File: src/rtl/bit_unshift.sv
// bit_unshift: pipelined, runtime-programmable inverse of bit_shift.
//
// Moves a word opposite to a bit_shift instance built with the same
// SHIFT_DIRECTION/WRAP. One barrel stage per shift_amt bit; stage k moves
// by 2^k positions when its control bit is set. Valid, remaining control
// bits and (optionally) a discard bit travel alongside the word.
//
// Optional feature: define BIT_UNSHIFT_LOST_EN to build per-stage discard
// tracking and the sticky `lost` flag with its `clr_lost` clear. Without it
// `lost` is tied low and `clr_lost` is ignored; the port list is unchanged.
module bit_unshift #(
  parameter int DATA_WIDTH      = 8,
  parameter int SHIFT_WIDTH     = 3,
  parameter int SHIFT_DIRECTION = 0,
  parameter int WRAP            = 0,
  parameter int ARITHMETIC      = 0
) (
  input  logic                   clk,
  input  logic                   rst_n,
  input  logic                   in_valid,
  input  logic [DATA_WIDTH-1:0]  data_in,
  input  logic [SHIFT_WIDTH-1:0] shift_amt,
  input  logic                   clr_lost,
  output logic                   out_valid,
  output logic [DATA_WIDTH-1:0]  data_out,
  output logic                   lost
);

  // ---------------------------------------------------------------------
  // Elaboration-time parameter checks
  // ---------------------------------------------------------------------
  if (SHIFT_WIDTH < 1) begin : g_bad_shift_width
    $error("bit_unshift: SHIFT_WIDTH must be at least 1");
  end
  if (DATA_WIDTH < 1) begin : g_bad_data_width
    $error("bit_unshift: DATA_WIDTH must be at least 1");
  end
  if (SHIFT_DIRECTION != 0 && SHIFT_DIRECTION != 1) begin : g_bad_direction
    $error("bit_unshift: SHIFT_DIRECTION must be 0 or 1");
  end
  if (WRAP != 0 && WRAP != 1) begin : g_bad_wrap
    $error("bit_unshift: WRAP must be 0 or 1");
  end

  // Undoing a forward shift of direction 0 means moving right here.
  localparam bit SHIFT_RIGHT = (SHIFT_DIRECTION == 0);
  localparam bit ROTATE      = (WRAP != 0);
  // Sign fill only makes sense for a non-rotating right shift.
  localparam bit ARITH_FILL  = (ARITHMETIC != 0) && !ROTATE && SHIFT_RIGHT;
  localparam logic [DATA_WIDTH-1:0] ONES = '1;

  // 2^k mod m without overflowing for large k (rotation distance of stage k).
  function automatic int pow2_mod(input int k, input int m);
    int r;
    r = 1 % m;
    for (int i = 0; i < k; i++) begin
      r = (r * 2) % m;
    end
    return r;
  endfunction

  // Stage distance for fill shifts; anything >= DATA_WIDTH empties the word.
  function automatic int clamp_step(input int k);
    if (k >= 30) begin
      return DATA_WIDTH;
    end
    if ((1 << k) >= DATA_WIDTH) begin
      return DATA_WIDTH;
    end
    return (1 << k);
  endfunction

  // Move a word by `step` positions in the configured direction.
  // Rotation callers pass step < DATA_WIDTH; fill callers pass step <= DATA_WIDTH.
  function automatic logic [DATA_WIDTH-1:0] move_word(
    input logic [DATA_WIDTH-1:0] w,
    input int                    step
  );
    logic [DATA_WIDTH-1:0] r;
    logic                  fill;
    fill = ARITH_FILL ? w[DATA_WIDTH-1] : 1'b0;
    if (ROTATE) begin
      if (SHIFT_RIGHT) begin
        r = (w >> step) | (w << (DATA_WIDTH - step));
      end else begin
        r = (w << step) | (w >> (DATA_WIDTH - step));
      end
    end else begin
      if (SHIFT_RIGHT) begin
        r = (w >> step) | (fill ? ~(ONES >> step) : '0);
      end else begin
        r = w << step;
      end
    end
    return r;
  endfunction

  // OR of the bits that a fill shift of `step` pushes off the edge.
  function automatic logic dropped_bits(
    input logic [DATA_WIDTH-1:0] w,
    input int                    step
  );
    logic [DATA_WIDTH-1:0] mask;
    if (SHIFT_RIGHT) begin
      mask = ~(ONES << step);
    end else begin
      mask = ~(ONES >> step);
    end
    return |(w & mask);
  endfunction

  // ---------------------------------------------------------------------
  // Barrel stages
  // ---------------------------------------------------------------------
  genvar gi;
  for (gi = 0; gi < SHIFT_WIDTH; gi++) begin : g_stage
    // Control bits still needed by the stages after this one.
    localparam int REM  = SHIFT_WIDTH - 1 - gi;
    localparam int STEP = ROTATE ? pow2_mod(gi, DATA_WIDTH) : clamp_step(gi);

    logic [DATA_WIDTH-1:0]    word_in;
    logic [SHIFT_WIDTH-gi-1:0] amt_in;   // bit 0 controls this stage
    logic                      valid_in;
    logic [DATA_WIDTH-1:0]    word_next;
    logic [DATA_WIDTH-1:0]    word_reg;
    logic                      valid_reg;

    if (gi == 0) begin : g_src
      assign word_in  = data_in;
      assign amt_in   = shift_amt;
      assign valid_in = in_valid;
    end else begin : g_src
      assign word_in  = g_stage[gi-1].word_reg;
      assign amt_in   = g_stage[gi-1].g_rem.amt_reg;
      assign valid_in = g_stage[gi-1].valid_reg;
    end

    assign word_next = amt_in[0] ? move_word(word_in, STEP) : word_in;

    // Word and valid advance every cycle; bubbles travel as valid=0.
    always_ff @(posedge clk or negedge rst_n) begin
      if (!rst_n) begin
        word_reg  <= '0;
        valid_reg <= 1'b0;
      end else begin
        word_reg  <= word_next;
        valid_reg <= valid_in;
      end
    end

    if (REM > 0) begin : g_rem
      logic [REM-1:0] amt_reg;
      // Drop the consumed control bit and hand the rest to the next stage.
      always_ff @(posedge clk or negedge rst_n) begin
        if (!rst_n) begin
          amt_reg <= '0;
        end else begin
          amt_reg <= amt_in[REM:1];
        end
      end
    end

`ifdef BIT_UNSHIFT_LOST_EN
    logic disc_in;
    logic disc_step;
    logic disc_reg;

    if (gi == 0) begin : g_disc_src
      assign disc_in = 1'b0;
    end else begin : g_disc_src
      assign disc_in = g_stage[gi-1].disc_reg;
    end

    // Rotation never loses bits; fill shifts lose whatever falls off the edge.
    assign disc_step = !ROTATE && amt_in[0] && dropped_bits(word_in, STEP);

    // Accumulate the discard indication alongside the word.
    always_ff @(posedge clk or negedge rst_n) begin
      if (!rst_n) begin
        disc_reg <= 1'b0;
      end else begin
        disc_reg <= disc_in | disc_step;
      end
    end
`endif
  end

  assign out_valid = g_stage[SHIFT_WIDTH-1].valid_reg;
  assign data_out  = g_stage[SHIFT_WIDTH-1].word_reg;

  // ---------------------------------------------------------------------
  // Sticky lost flag
  // ---------------------------------------------------------------------
`ifdef BIT_UNSHIFT_LOST_EN
  logic lost_reg;

  // Set on a valid output that carried discarded bits; a set beats a clear.
  always_ff @(posedge clk or negedge rst_n) begin
    if (!rst_n) begin
      lost_reg <= 1'b0;
    end else if (out_valid && g_stage[SHIFT_WIDTH-1].disc_reg) begin
      lost_reg <= 1'b1;
    end else if (clr_lost) begin
      lost_reg <= 1'b0;
    end
  end

  assign lost = lost_reg;
`else
  logic unused_clr_lost;

  assign unused_clr_lost = clr_lost;
  assign lost            = 1'b0;
`endif

endmodule
File: config.mk
export PLATFORM = ihp-sg13g2
export DESIGN_NAME = bit_unshift
export DESIGN_NICKNAME = d
export VERILOG_FILES = /design/src/rtl/bit_unshift.sv
export SDC_FILE = /design/constraint.sdc
export NUM_CORES = 1
export LEC_CHECK = 0
export BUFFER_PORTS_ARGS = -buffer_cell sg13g2_buf_2
export CORE_ASPECT_RATIO = 1.2
export CORE_MARGIN = 20
export CORE_UTILIZATION = 35
export CTS_BUF_LIST = sg13g2_buf_4
export DETAILED_ROUTE_END_ITERATION = 7
export PLACE_DENSITY_LB_ADDON = 0.3
export SYNTH_ARGS = -nofsm -noshare
export SYNTH_HDL_FRONTEND = slang
export SYNTH_SLANG_ARGS = --single-unit
File: constraint.sdc
create_clock -name clk -period 0.8 [get_ports clk]
set_input_delay 0.08 -clock clk [delete_from_list [all_inputs] [get_ports clk]]
set_output_delay 0.08 -clock clk [all_outputs]
set_load 0.03 [all_outputs]
# After elaboration in Yosys (flattened, before gate mapping)
# Cells that the tools add are included.
[totals] regBits=30 in_bits=15
[classes] n_mux=3
[op_table] operator="two-way mux 8 bit" count=3

# Logic depth before layout (Yosys ltp)
# Gate-level depths: netlist (run 1).
[depth] depth_word=1 depth_mapped=2 depth_no_buf=1

# Least setup slack after synthesis (run 1)
# No wires, ideal clock.
[synth_timing] path_kind="flip-flop to flip-flop" startpoint="register g_stage[0].g_rem.amt_reg[0]" endpoint="register g_stage[1].word_reg[0]" slack_ns=0.248 required_ns=0.678 synth_period_minus_slack_ns=0.552 path_stages_with_launch=3 path_buffers=1 arrival_ns=0.430 cell_sequence="dfrbpq_1 buf_16 mux2_1"
[synth_between] elab_chain_cells=1
[synth_rtl] item="start, declared" line="152" source="logic [REM-1:0] amt_reg;"
[synth_rtl] item="start signal, assigned" line="158" source="amt_reg <= amt_in[REM:1];"
[synth_rtl] item="two-way mux 8 bit" line="138" source="assign word_next = amt_in[0] ? move_word(word_in, STEP) : word_in;"
[synth_rtl] item="net g_stage[1].word_next[0]" line="124" source="logic [DATA_WIDTH-1:0] word_next;"
[synth_rtl] item="end signal, assigned" line="146" source="word_reg <= word_next;"
[synth_rtl] item="end, declared" line="125" source="logic [DATA_WIDTH-1:0] word_reg;"
# The timed path passes the listed nets, and every way through them passes these cells.

# Final worst setup path (run 1)
[layout_timing] startpoint="register g_stage[0].g_rem.amt_reg[0]" endpoint="register g_stage[1].word_reg[1]"
# The elaborated chain is that of the path after synthesis.

==> results of run 1 <==
kinds of logic after synthesis:
group / synth area share [%]
flops: 74.6
other cells: 0.368
buf+inv: 6.17
simple gates: 3.22
mux: 15.7
placed cells by master (no fill, tap or decap):
cell,n
buf_1,2
dlygate4sd3_1,3
buf_2,24
tielo,1
mux2_1,17
nor2b_1,7
inv_1,2
dfrbpq_1,30
buf_4,9
what timing repair did:
action | CTS | global route
gates resized for setup | 0 | 0
hold buffers | 3 | 0
hold endpoints to repair | 3 | 0
final timing paths:
check                                                     end  depth (start not counted)
setup / recovery             g_stage[1].word_reg[1]$_DFF_PN0_                          1
hold / removal               g_stage[0].word_reg[7]$_DFF_PN0_                          2
setup reg to reg             g_stage[1].word_reg[1]$_DFF_PN0_                          1
hold reg to reg            g_stage[1].g_rem.amt_reg$_DFF_PN0_                          0
max in group asynchronous    g_stage[0].word_reg[0]$_DFF_PN0_                          2
min in group asynchronous               data_out[7]$_DFF_PN0_                          1
power by group through the flow:
| stage | Combinational [mW] | Clock, mW | Sequential, mW |
|---|---|---|---|
| final | 0.183 | 0.740 | 2.15 |
| after global routing | 0.198 | 0.824 | 2.15 |
| after CTS | 0.187 | 0.765 | 2.15 |
| after detailed placement | 0.178 | 0 | 2.16 |
| after global placement | 0.176 | 0 | 2.16 |
| after floorplan | 0.0979 | 0 | 2.19 |
per-layer routing:
| metal | global-route usage, % | vias up | share of wire, % |
|---|---|---|---|
| Metal5 | 0 | - | 0 |
| Metal4 | 0 | 0 | 0 |
| Metal3 | 4.07 | 0 | 44 |
| Metal2 | 6.90 | 194 | 56 |
| Metal1 | - | 292 | - |
stage by stage:
step,power [mW],area (µm²)
final,3.07,2270
after global routing,3.17,2270
after CTS,3.10,2270
after detailed placement,2.34,2080
after global placement,2.34,2080
after floorplan,2.29,1970
layout make-up:
class	instances	share of cell area (%)
flip-flops and latches	30	64.7
multi-input cells	24	16.4
repair buffers	29	12.4
clock inverters	2	0.479
clock buffers	9	5.75
tie cells	1	0.319
==> flow_summary.json, run 1 <==
{
  "status": "completed",
  "ys_ff_latch": 30,
  "p_switching_uw": 430,
  "fin_crit_sh_pct": 74.8,
  "worstSkewPairLatency_ns": 0.21,
  "yosysWarnings": 1,
  "cap_violations": 0,
  "tightest_slew_ns": 0.192,
  "core_mm2": 0.00541,
  "r2r-start": "g_stage[0].g_rem.amt_reg[0]$_DFF_PN0_",
  "die_area_mm2": 0.0133,
  "synth_top_area_share_pct": 74.6,
  "rows": 21,
  "slowest_delay_ns": 0.29,
  "cpLargestDelayFamily": "flip-flops",
  "hold_slack_ns": 0.0290,
  "p_sw_share_pct": 14.0,
  "max_slew_margin_pct": 92.3,
  "final_util_pct": 42.0,
  "wl_metal3_um": 941,
  "wirelength_metal2_mm": 1.19,
  "seqCellArea_mm2": 0.00147,
  "drc": 0,
  "wl_metal4_um": 0,
  "drv_slew": 0,
  "grt_max_degree": 9,
  "drv_fanout": 0,
  "fin_ws_ns": 0.201,
  "synth_common_cells": "30 x dfrbpq_1, 17 x mux2_1, 7 x nor2b_1, 2 x buf_16",
  "synthTopCellsByArea": "dfrbpq_1 75%, mux2_1 16%, buf_16 4.6%",
  "seq_power_share_pct": 69.9,
  "cts-root-buf": "buf_4",
  "finalSetupViolCount": 0,
  "io_buffers": 22,
  "cts_buffers": 9,
  "worstHoldStart": "data_in[7]",
  "synth_top_area_cell": "dfrbpq_1",
  "reg2reg_slack_ns": 0.20,
  "syn2layout_area_growth_pct": 15.3,
  "crit_chain": "mux2_1",
  "routed_wl_mm": 2.13,
  "cts_sinks": 30,
  "place_hpwl_mm": 1.60,
  "htreeDepth": 3,
  "cts_setup_buffers": 0,
  "dp_cells": 81,
  "antenna_found_initial": 0,
  "cts_buffer_depth": 2,
  "cts_tree": "done",
  "cp-start-kind": "flip-flop",
  "fp.dieH_um": 122,
  "layout.cells.non_filler": 95,
  "ios": 25,
  "internal_power_mw": 2.64,
  "die_w_um": 108,
  "diodes": 0,
  "leakagePower_nw": 207,
  "cpMaxStageDelayCell": "dfrbpq_1",
  "tns_ns": 0,
  "startpoint": "g_stage[0].g_rem.amt_reg[0]$_DFF_PN0_",
  "path_buf_inv": 0,
  "drive_gt1_share_pct": 34.7,
  "drtIter0Drc": 5,
  "hp-class": "input pin to flip-flop",
  "place.gp.congestion": 0.511,
  "post-route-min-period_ns": 0.599,
  "largest_register_ffs": 16,
  "synth_ff_type": "dfrbpq_1",
  "combPwrFrac_pct": 6.0,
  "crit_fanout": 8,
  "ys_types": 7,
  "fill_cells": 337,
  "final-hold-violation-count": 0,
  "clockPowerShare_pct": 24.1,
  "cp.required_ns": 0.89,
  "grt_overflow": 0,
  "grt_pass1_wl_mm": 3.31,
  "initial_core_util_pct": 36.4,
  "fin_skew_ns": 0.00161,
  "rsz0062_at_grt": "no",
  "cts.reportedPaths.clkPinSlew_ns": 0.03,
  "fmax_mhz": 1670,
  "synth_cells": 59,
  "multi_input_area_um2": 372,
  "endpoint_kind": "flip-flop",
  "syn_avg_cell_area_um2": 33.4,
  "vias": 486,
  "grt_pass1_vias": 515,
  "synth.yosys.seq_area_share_pct": 74.6,
  "track_usage_pct": 2.63,
  "ir_drop_mv": 5.60,
  "netlist_area_mm2": 0.00197,
  "power_density_mw_per_mm2": 1350,
  "drtPass1Iterations": 4,
  "num_tap_cells": 0,
  "crit_type": "flip-flop to flip-flop",
  "ant_nets": 0,
  "avgViaCountPerCell": 5.12,
  "syn_nets": 74,
  "layout.nets": 110,
  "wire_per_inst_um": 22.4,
  "yosysMostFrequentCell": "dfrbpq_1",
  "dp_slack_ns": 0.200,
  "critPathArrivalTime_ns": 0.69
}
Power figures use the tool's default switching activity.
==> run 2, diff against run 1 <==
Settings changed: ABC_AREA set to 1.
==> flow_summary.json, run 2 <==
{
  "tightest_slew_ns": 0.216,
  "rows": 21,
  "layout.nets": 152,
  "cp-start-kind": "input pin",
  "fmax_mhz": 1450,
  "cpMaxStageDelayCell": "dlygate4sd3_1",
  "syn2layout_area_growth_pct": 22.4,
  "place.gp.congestion": 0.520,
  "antenna_found_initial": 0,
  "place_hpwl_mm": 1.86,
  "vias": 636,
  "drtPass1Iterations": 4,
  "synth_top_area_cell": "dfrbpq_1",
  "path_buf_inv": 3,
  "crit_fanout": 8,
  "internal_power_mw": 2.63,
  "p_sw_share_pct": 14.6,
  "drive_gt1_share_pct": 45.3,
  "synth.yosys.seq_area_share_pct": 71.4,
  "diodes": 0,
  "drv_slew": 0,
  "fin_ws_ns": 0.109,
  "synth_ff_type": "dfrbpq_1",
  "r2r_cells": 3,
  "cts-root-buf": "buf_4",
  "cts_tree": "done",
  "p_switching_uw": 449,
  "grt_max_degree": 9,
  "crit_top_cell": "buf_2",
  "num_tap_cells": 0,
  "status": "completed",
  "cp.required_ns": 0.89,
  "fin_crit_sh_pct": 86.3,
  "drv_fanout": 0,
  "fp.dieH_um": 124,
  "min_to": "g_stage[0].word_reg[7]$_DFF_PN0_",
  "grt_pass1_vias": 717,
  "layout_common_cells": "30 x dfrbpq_1, 26 x nand2_2, 25 x nand2_1",
  "initial_core_util_pct": 37.3,
  "yosysMostFrequentCell": "dfrbpq_1",
  "die_area_mm2": 0.0136,
  "critPathArrivalTime_ns": 0.78,
  "endpoint_kind": "flip-flop",
  "finalSetupViolCount": 0,
  "cts_sinks": 30,
  "drc": 0,
  "dp_slack_ns": 0.163,
  "final-hold-violation-count": 0,
  "max_slew_margin_pct": 91.4,
  "htreeDepth": 3,
  "synthTopCellsByArea": "dfrbpq_1 71%, nand2_2 14%, nand2_1 8.8%",
  "combPwrFrac_pct": 6.7,
  "hp-class": "input pin to flip-flop",
  "netlist_area_mm2": 0.00206,
  "ios": 25,
  "hold_path_depth": 2,
  "cts_buffer_depth": 2,
  "synth_cells": 93,
  "leakagePower_nw": 203,
  "track_usage_pct": 2.88,
  "crit-reg2reg-capture": "data_out[1]$_DFF_PN0_",
  "yosysWarnings": 1,
  "cts_setup_buffers": 0,
  "ant_nets": 0,
  "drtIter0Drc": 30,
  "grt_pass1_wl_mm": 4.11,
  "cts.reportedPaths.clkPinSlew_ns": 0.03,
  "reg2reg_slack_ns": 0.21,
  "core_mm2": 0.00552,
  "tns_ns": 0,
  "synth_top_area_share_pct": 71.4,
  "hold_slack_ns": 0.0319,
  "largest_register_ffs": 16,
  "ys_types": 8,
  "rsz0062_at_grt": "no",
  "r2r-start": "g_stage[1].g_rem.amt_reg$_DFF_PN0_",
  "die_w_um": 110,
  "fin_skew_ns": 0.00159,
  "mostFrequentLayoutCell": "dfrbpq_1",
  "wire_per_inst_um": 17.5,
  "power_density_mw_per_mm2": 1220,
  "cpLargestDelayFamily": "buffers and inverters",
  "syn_nets": 108,
  "grt_overflow": 0,
  "io_buffers": 22,
  "crit_chain": "dlygate4sd3_1 -> buf_2 -> buf_2 -> nand2_1 -> nand2_2",
  "cap_violations": 0,
  "post-route-min-period_ns": 0.691,
  "synth_common_cells": "30 x dfrbpq_1, 26 x nand2_2, 25 x nand2_1, 7 x nor2b_1, 2 x inv_8",
  "avgViaCountPerCell": 4.64,
  "worstSkewPairLatency_ns": 0.20,
  "syn_avg_cell_area_um2": 22.1,
  "worstHoldStart": "data_in[7]",
  "ys_ff_latch": 30,
  "crit_type": "input pin to flip-flop",
  "ir_drop_mv": 69.3,
  "fill_cells": 329,
  "routed_wl_mm": 2.40,
  "cts_buffers": 9,
  "slowest_delay_ns": 0.35,
  "seq_power_share_pct": 69.7,
  "clockPowerShare_pct": 23.6
}
==> run 2: worst max-delay path by stage <==
stage | start | endpoint | slack, ns | cells after the start
6_report | shift_amt[0] | g_stage[0].word_reg[5]$_DFF_PN0_ | 0.11 | 5
3_5_place_dp | rst_n | g_stage[0].valid_reg$_DFF_PN0_ | 0.16 | 2
4_1_cts | shift_amt[0] | g_stage[0].word_reg[5]$_DFF_PN0_ | 0.12 | 5
5_1_grt | shift_amt[0] | g_stage[0].word_reg[0]$_DFF_PN0_ | 0.1 | 6
2_1_floorplan | g_stage[0].g_rem.amt_reg[0]$_DFF_PN0_ | g_stage[1].word_reg[4]$_DFF_PN0_ | 0.26 | 2
3_3_place_gp | rst_n | data_out[3]$_DFF_PN0_ | 0.18 | 2
==> run 2: metrics by stage <==
stage                     util [%]  instances  instance area [µm²]  power [mW]
after floorplan                  -         93                 2060        2.27
after global placement        41.9        122                 2310        2.36
after detailed placement      41.9        122                 2310        2.36
after CTS                     45.6        137                 2520        3.11
after global routing          45.6        137                 2520        3.20
final                         45.6        137                 2520        3.08
==> run 2: per-layer routing <==
layer / track usage [%] / up-vias / wire, µm
Metal2: 7.13 / 242 / 1320
Metal1: - / 392 / -
Metal5: 0 / - / 0
Metal3: 4.68 / 2 / 1070
Metal4: 0 / 0 / 6
==> run 2: cell type report <==
cell class	instances	area (µm²)	share of cell area, %
Clock inverter	2	10.9	0.432
Sequential cell	30	1470	58.3
Tie cell	1	7.26	0.288
Timing Repair Buffer	34	327	13.0
Inverter	3	47.2	1.87
Clock buffer	9	131	5.18
Multi-Input combinational cell	58	528	21.0
==> run 2: cell families after synthesis <==
group / after synthesis / synth area share (%)
simple gates: 58 / 25.6
flops: 30 / 71.4
buf+inv: 4 / 2.64
other cells: 1 / 0.352
==> run 2: what timing repair did <==
| action | CTS | global route |
|---|---|---|
| gates resized for setup | 0 | 0 |
| endpoints found under the hold margin | 4 | 0 |
| hold buffers | 4 | 0 |
==> run 2: power by group through the flow <==
stage | Clock, mW | Sequential (mW) | Combinational [mW]
after global placement | 0 | 2.16 | 0.194
after CTS | 0.759 | 2.15 | 0.211
after floorplan | 0 | 2.19 | 0.0763
final | 0.728 | 2.15 | 0.206
after detailed placement | 0 | 2.16 | 0.199
after global routing | 0.824 | 2.15 | 0.229
==> run 3, diff against run 2 <==
--- a/config.mk
+++ b/config.mk
@@ -13,5 +13,5 @@
 export CTS_BUF_LIST = sg13g2_buf_4
 export DETAILED_ROUTE_END_ITERATION = 7
-export PLACE_DENSITY_LB_ADDON = 0.3
+export SKIP_CTS_REPAIR_TIMING = 1
 export SYNTH_ARGS = -nofsm -noshare
 export SYNTH_HDL_FRONTEND = slang
==> constraint.sdc (replaced) <==
create_clock -name clk -period 0.8 [get_ports clk]
set_input_delay 0.04 -clock clk [delete_from_list [all_inputs] [get_ports clk]]
set_output_delay 0.04 -clock clk [all_outputs]
set_load 0.03 [all_outputs]
==> flow_summary.json, run 3 (same netlist as run 2, synthesis figures left out) <==
{
  "cts_buffer_depth": 2,
  "fmax_mhz": 1270,
  "crit_chain": "dlygate4sd3_1 -> buf_2 -> nor2b_1 -> dlygate4sd3_1",
  "io_buffers": 22,
  "crit_type": "input pin to flip-flop",
  "htreeDepth": 3,
  "worstHoldStart": "data_in[7]",
  "crit_fanout": 2,
  "wl_metal3_mm": 1.06,
  "die_area_mm2": 0.0136,
  "place_hpwl_mm": 1.89,
  "drive_gt1_share_pct": 43.4,
  "wirelength_metal2_mm": 1.39,
  "cts_buffers": 9,
  "mostFrequentLayoutCell": "dfrbpq_1",
  "r2r-start": "g_stage[0].g_rem.amt_reg[0]$_DFF_PN0_",
  "cts.reportedPaths.clkPinSlew_ns": 0.03,
  "drv_fanout": 0,
  "cpMaxStageDelayCell": "dlygate4sd3_1",
  "cts-root-buf": "buf_4",
  "fin_ws_ns": 0.0146,
  "core_mm2": 0.00552,
  "initial_core_util_pct": 37.3,
  "wl_metal4_um": 20,
  "max_slew_margin_pct": 92.7,
  "final-hold-violation-count": 0,
  "hold_slack_ns": 0.00882,
  "fin_crit_sh_pct": 98.2,
  "syn2layout_area_growth_pct": 28.8,
  "drtPass1Iterations": 4,
  "ir_drop_mv": 11.8,
  "drc": 0,
  "seqCellArea_mm2": 0.00147,
  "grt_max_degree": 9,
  "diodes": 0,
  "cts_tree": "done",
  "fin_area_mm2": 0.00265,
  "routed_wl_mm": 2.47,
  "layout.nets": 160,
  "finalSetupViolCount": 0,
  "startpoint": "shift_amt[0]",
  "largest_register_ffs": 16,
  "drtIter0Drc": 39,
  "fin_skew_ns": 0.00265,
  "ios": 25,
  "vias": 674,
  "die_w_um": 110,
  "leakagePower_nw": 198,
  "num_tap_cells": 0,
  "endpoint_kind": "flip-flop",
  "drv_slew": 0,
  "dpl-instance-area_mm2": 0.00232,
  "cp-start-kind": "input pin",
  "crit_top_cell": "dlygate4sd3_1",
  "worstSkewPairLatency_ns": 0.21,
  "place.gp.congestion": 0.498,
  "grt_overflow": 0,
  "hp-class": "input pin to flip-flop",
  "multi_input_area_um2": 528,
  "fp.dieH_um": 124,
  "fill_cells": 318,
  "rsz0062_at_grt": "no",
  "dp_slack_ns": 0.243,
  "status": "completed",
  "rows": 21,
  "avgViaCountPerCell": 4.65,
  "slowest_delay_ns": 0.36,
  "critPathArrivalTime_ns": 0.88,
  "track_usage_pct": 2.93,
  "grt_pass1_vias": 695,
  "cp.required_ns": 0.89,
  "cap_violations": 0,
  "antenna_found_initial": 0,
  "tightest_slew_ns": 0.182,
  "top_layer": "Metal4",
  "layout_common_cells": "30 x dfrbpq_1, 26 x nand2_2, 25 x nand2_1, 25 x buf_2, 12 x dlygate4sd3_1",
  "cts_sinks": 30,
  "post-route-min-period_ns": 0.785,
  "wire_per_inst_um": 17.0,
  "ant_nets": 0,
  "power_density_mw_per_mm2": 1170,
  "grt_pass1_wl_mm": 4.17,
  "p_total_mw": 3.11,
  "tns_ns": 0
}
[run 3: cell count changes in the layout (fill, tap and decap cells not counted)]
cell,before,now
dlygate4sd3_1,4,12
buf_1,6,5
buf_2,24,25
[run 3: worst paths after layout]
| check | end | slack, ns | cells after the start |
|---|---|---|---|
| max | g_stage[0].word_reg[7]$_DFF_PN0_ | 0.01 | 4 |
| min | g_stage[0].word_reg[6]$_DFF_PN0_ | 0.009 | 3 |
| max reg2reg | g_stage[1].word_reg[4]$_DFF_PN0_ | 0.23 | 3 |
| min reg2reg | g_stage[1].g_rem.amt_reg$_DFF_PN0_ | 0.19 | 0 |
| max in group asynchronous | data_out[7]$_DFF_PN0_ | 0.49 | 2 |
| min in group asynchronous | g_stage[0].word_reg[1]$_DFF_PN0_ | 0.06 | 1 |
[run 3: per-stage QoR]
step / util (%) / cells
after floorplan: - / 93
after global placement: 41.9 / 122
after CTS: 44.5 / 133
after detailed placement: 41.9 / 122
after global routing: 48.0 / 145
final: 48.0 / 145
[run 3: metal layers]
metal	vias up	GRT usage [%]
Metal1	408	-
Metal2	260	6.99
Metal3	6	4.97
Metal4	0	0
Metal5	-	0
[run 3: power by group]
group          switching (mW)  internal [mW]  total (mW)
Combinational           0.118          0.114       0.231
Clock                   0.318          0.417       0.735
Sequential             0.0239           2.12        2.14
Total                   0.459           2.65        3.11
[run 3: worst max-delay path, delay by kind of cell]
| kind | cells | cell delay [ns] |
|---|---|---|
| simple gates | 1 | 0.04 |
| buf+inv | 3 | 0.80 |
[run 3: cell type report]
| cell class | count | share of cell area (%) |
|---|---|---|
| clock buffer | 9 | 4.92 |
| clock inverter | 2 | 0.410 |
| inverter | 3 | 1.78 |
| multi-input combinational | 58 | 19.9 |
| sequential | 30 | 55.4 |
| tie | 1 | 0.274 |
| timing repair buffer | 42 | 17.3 |
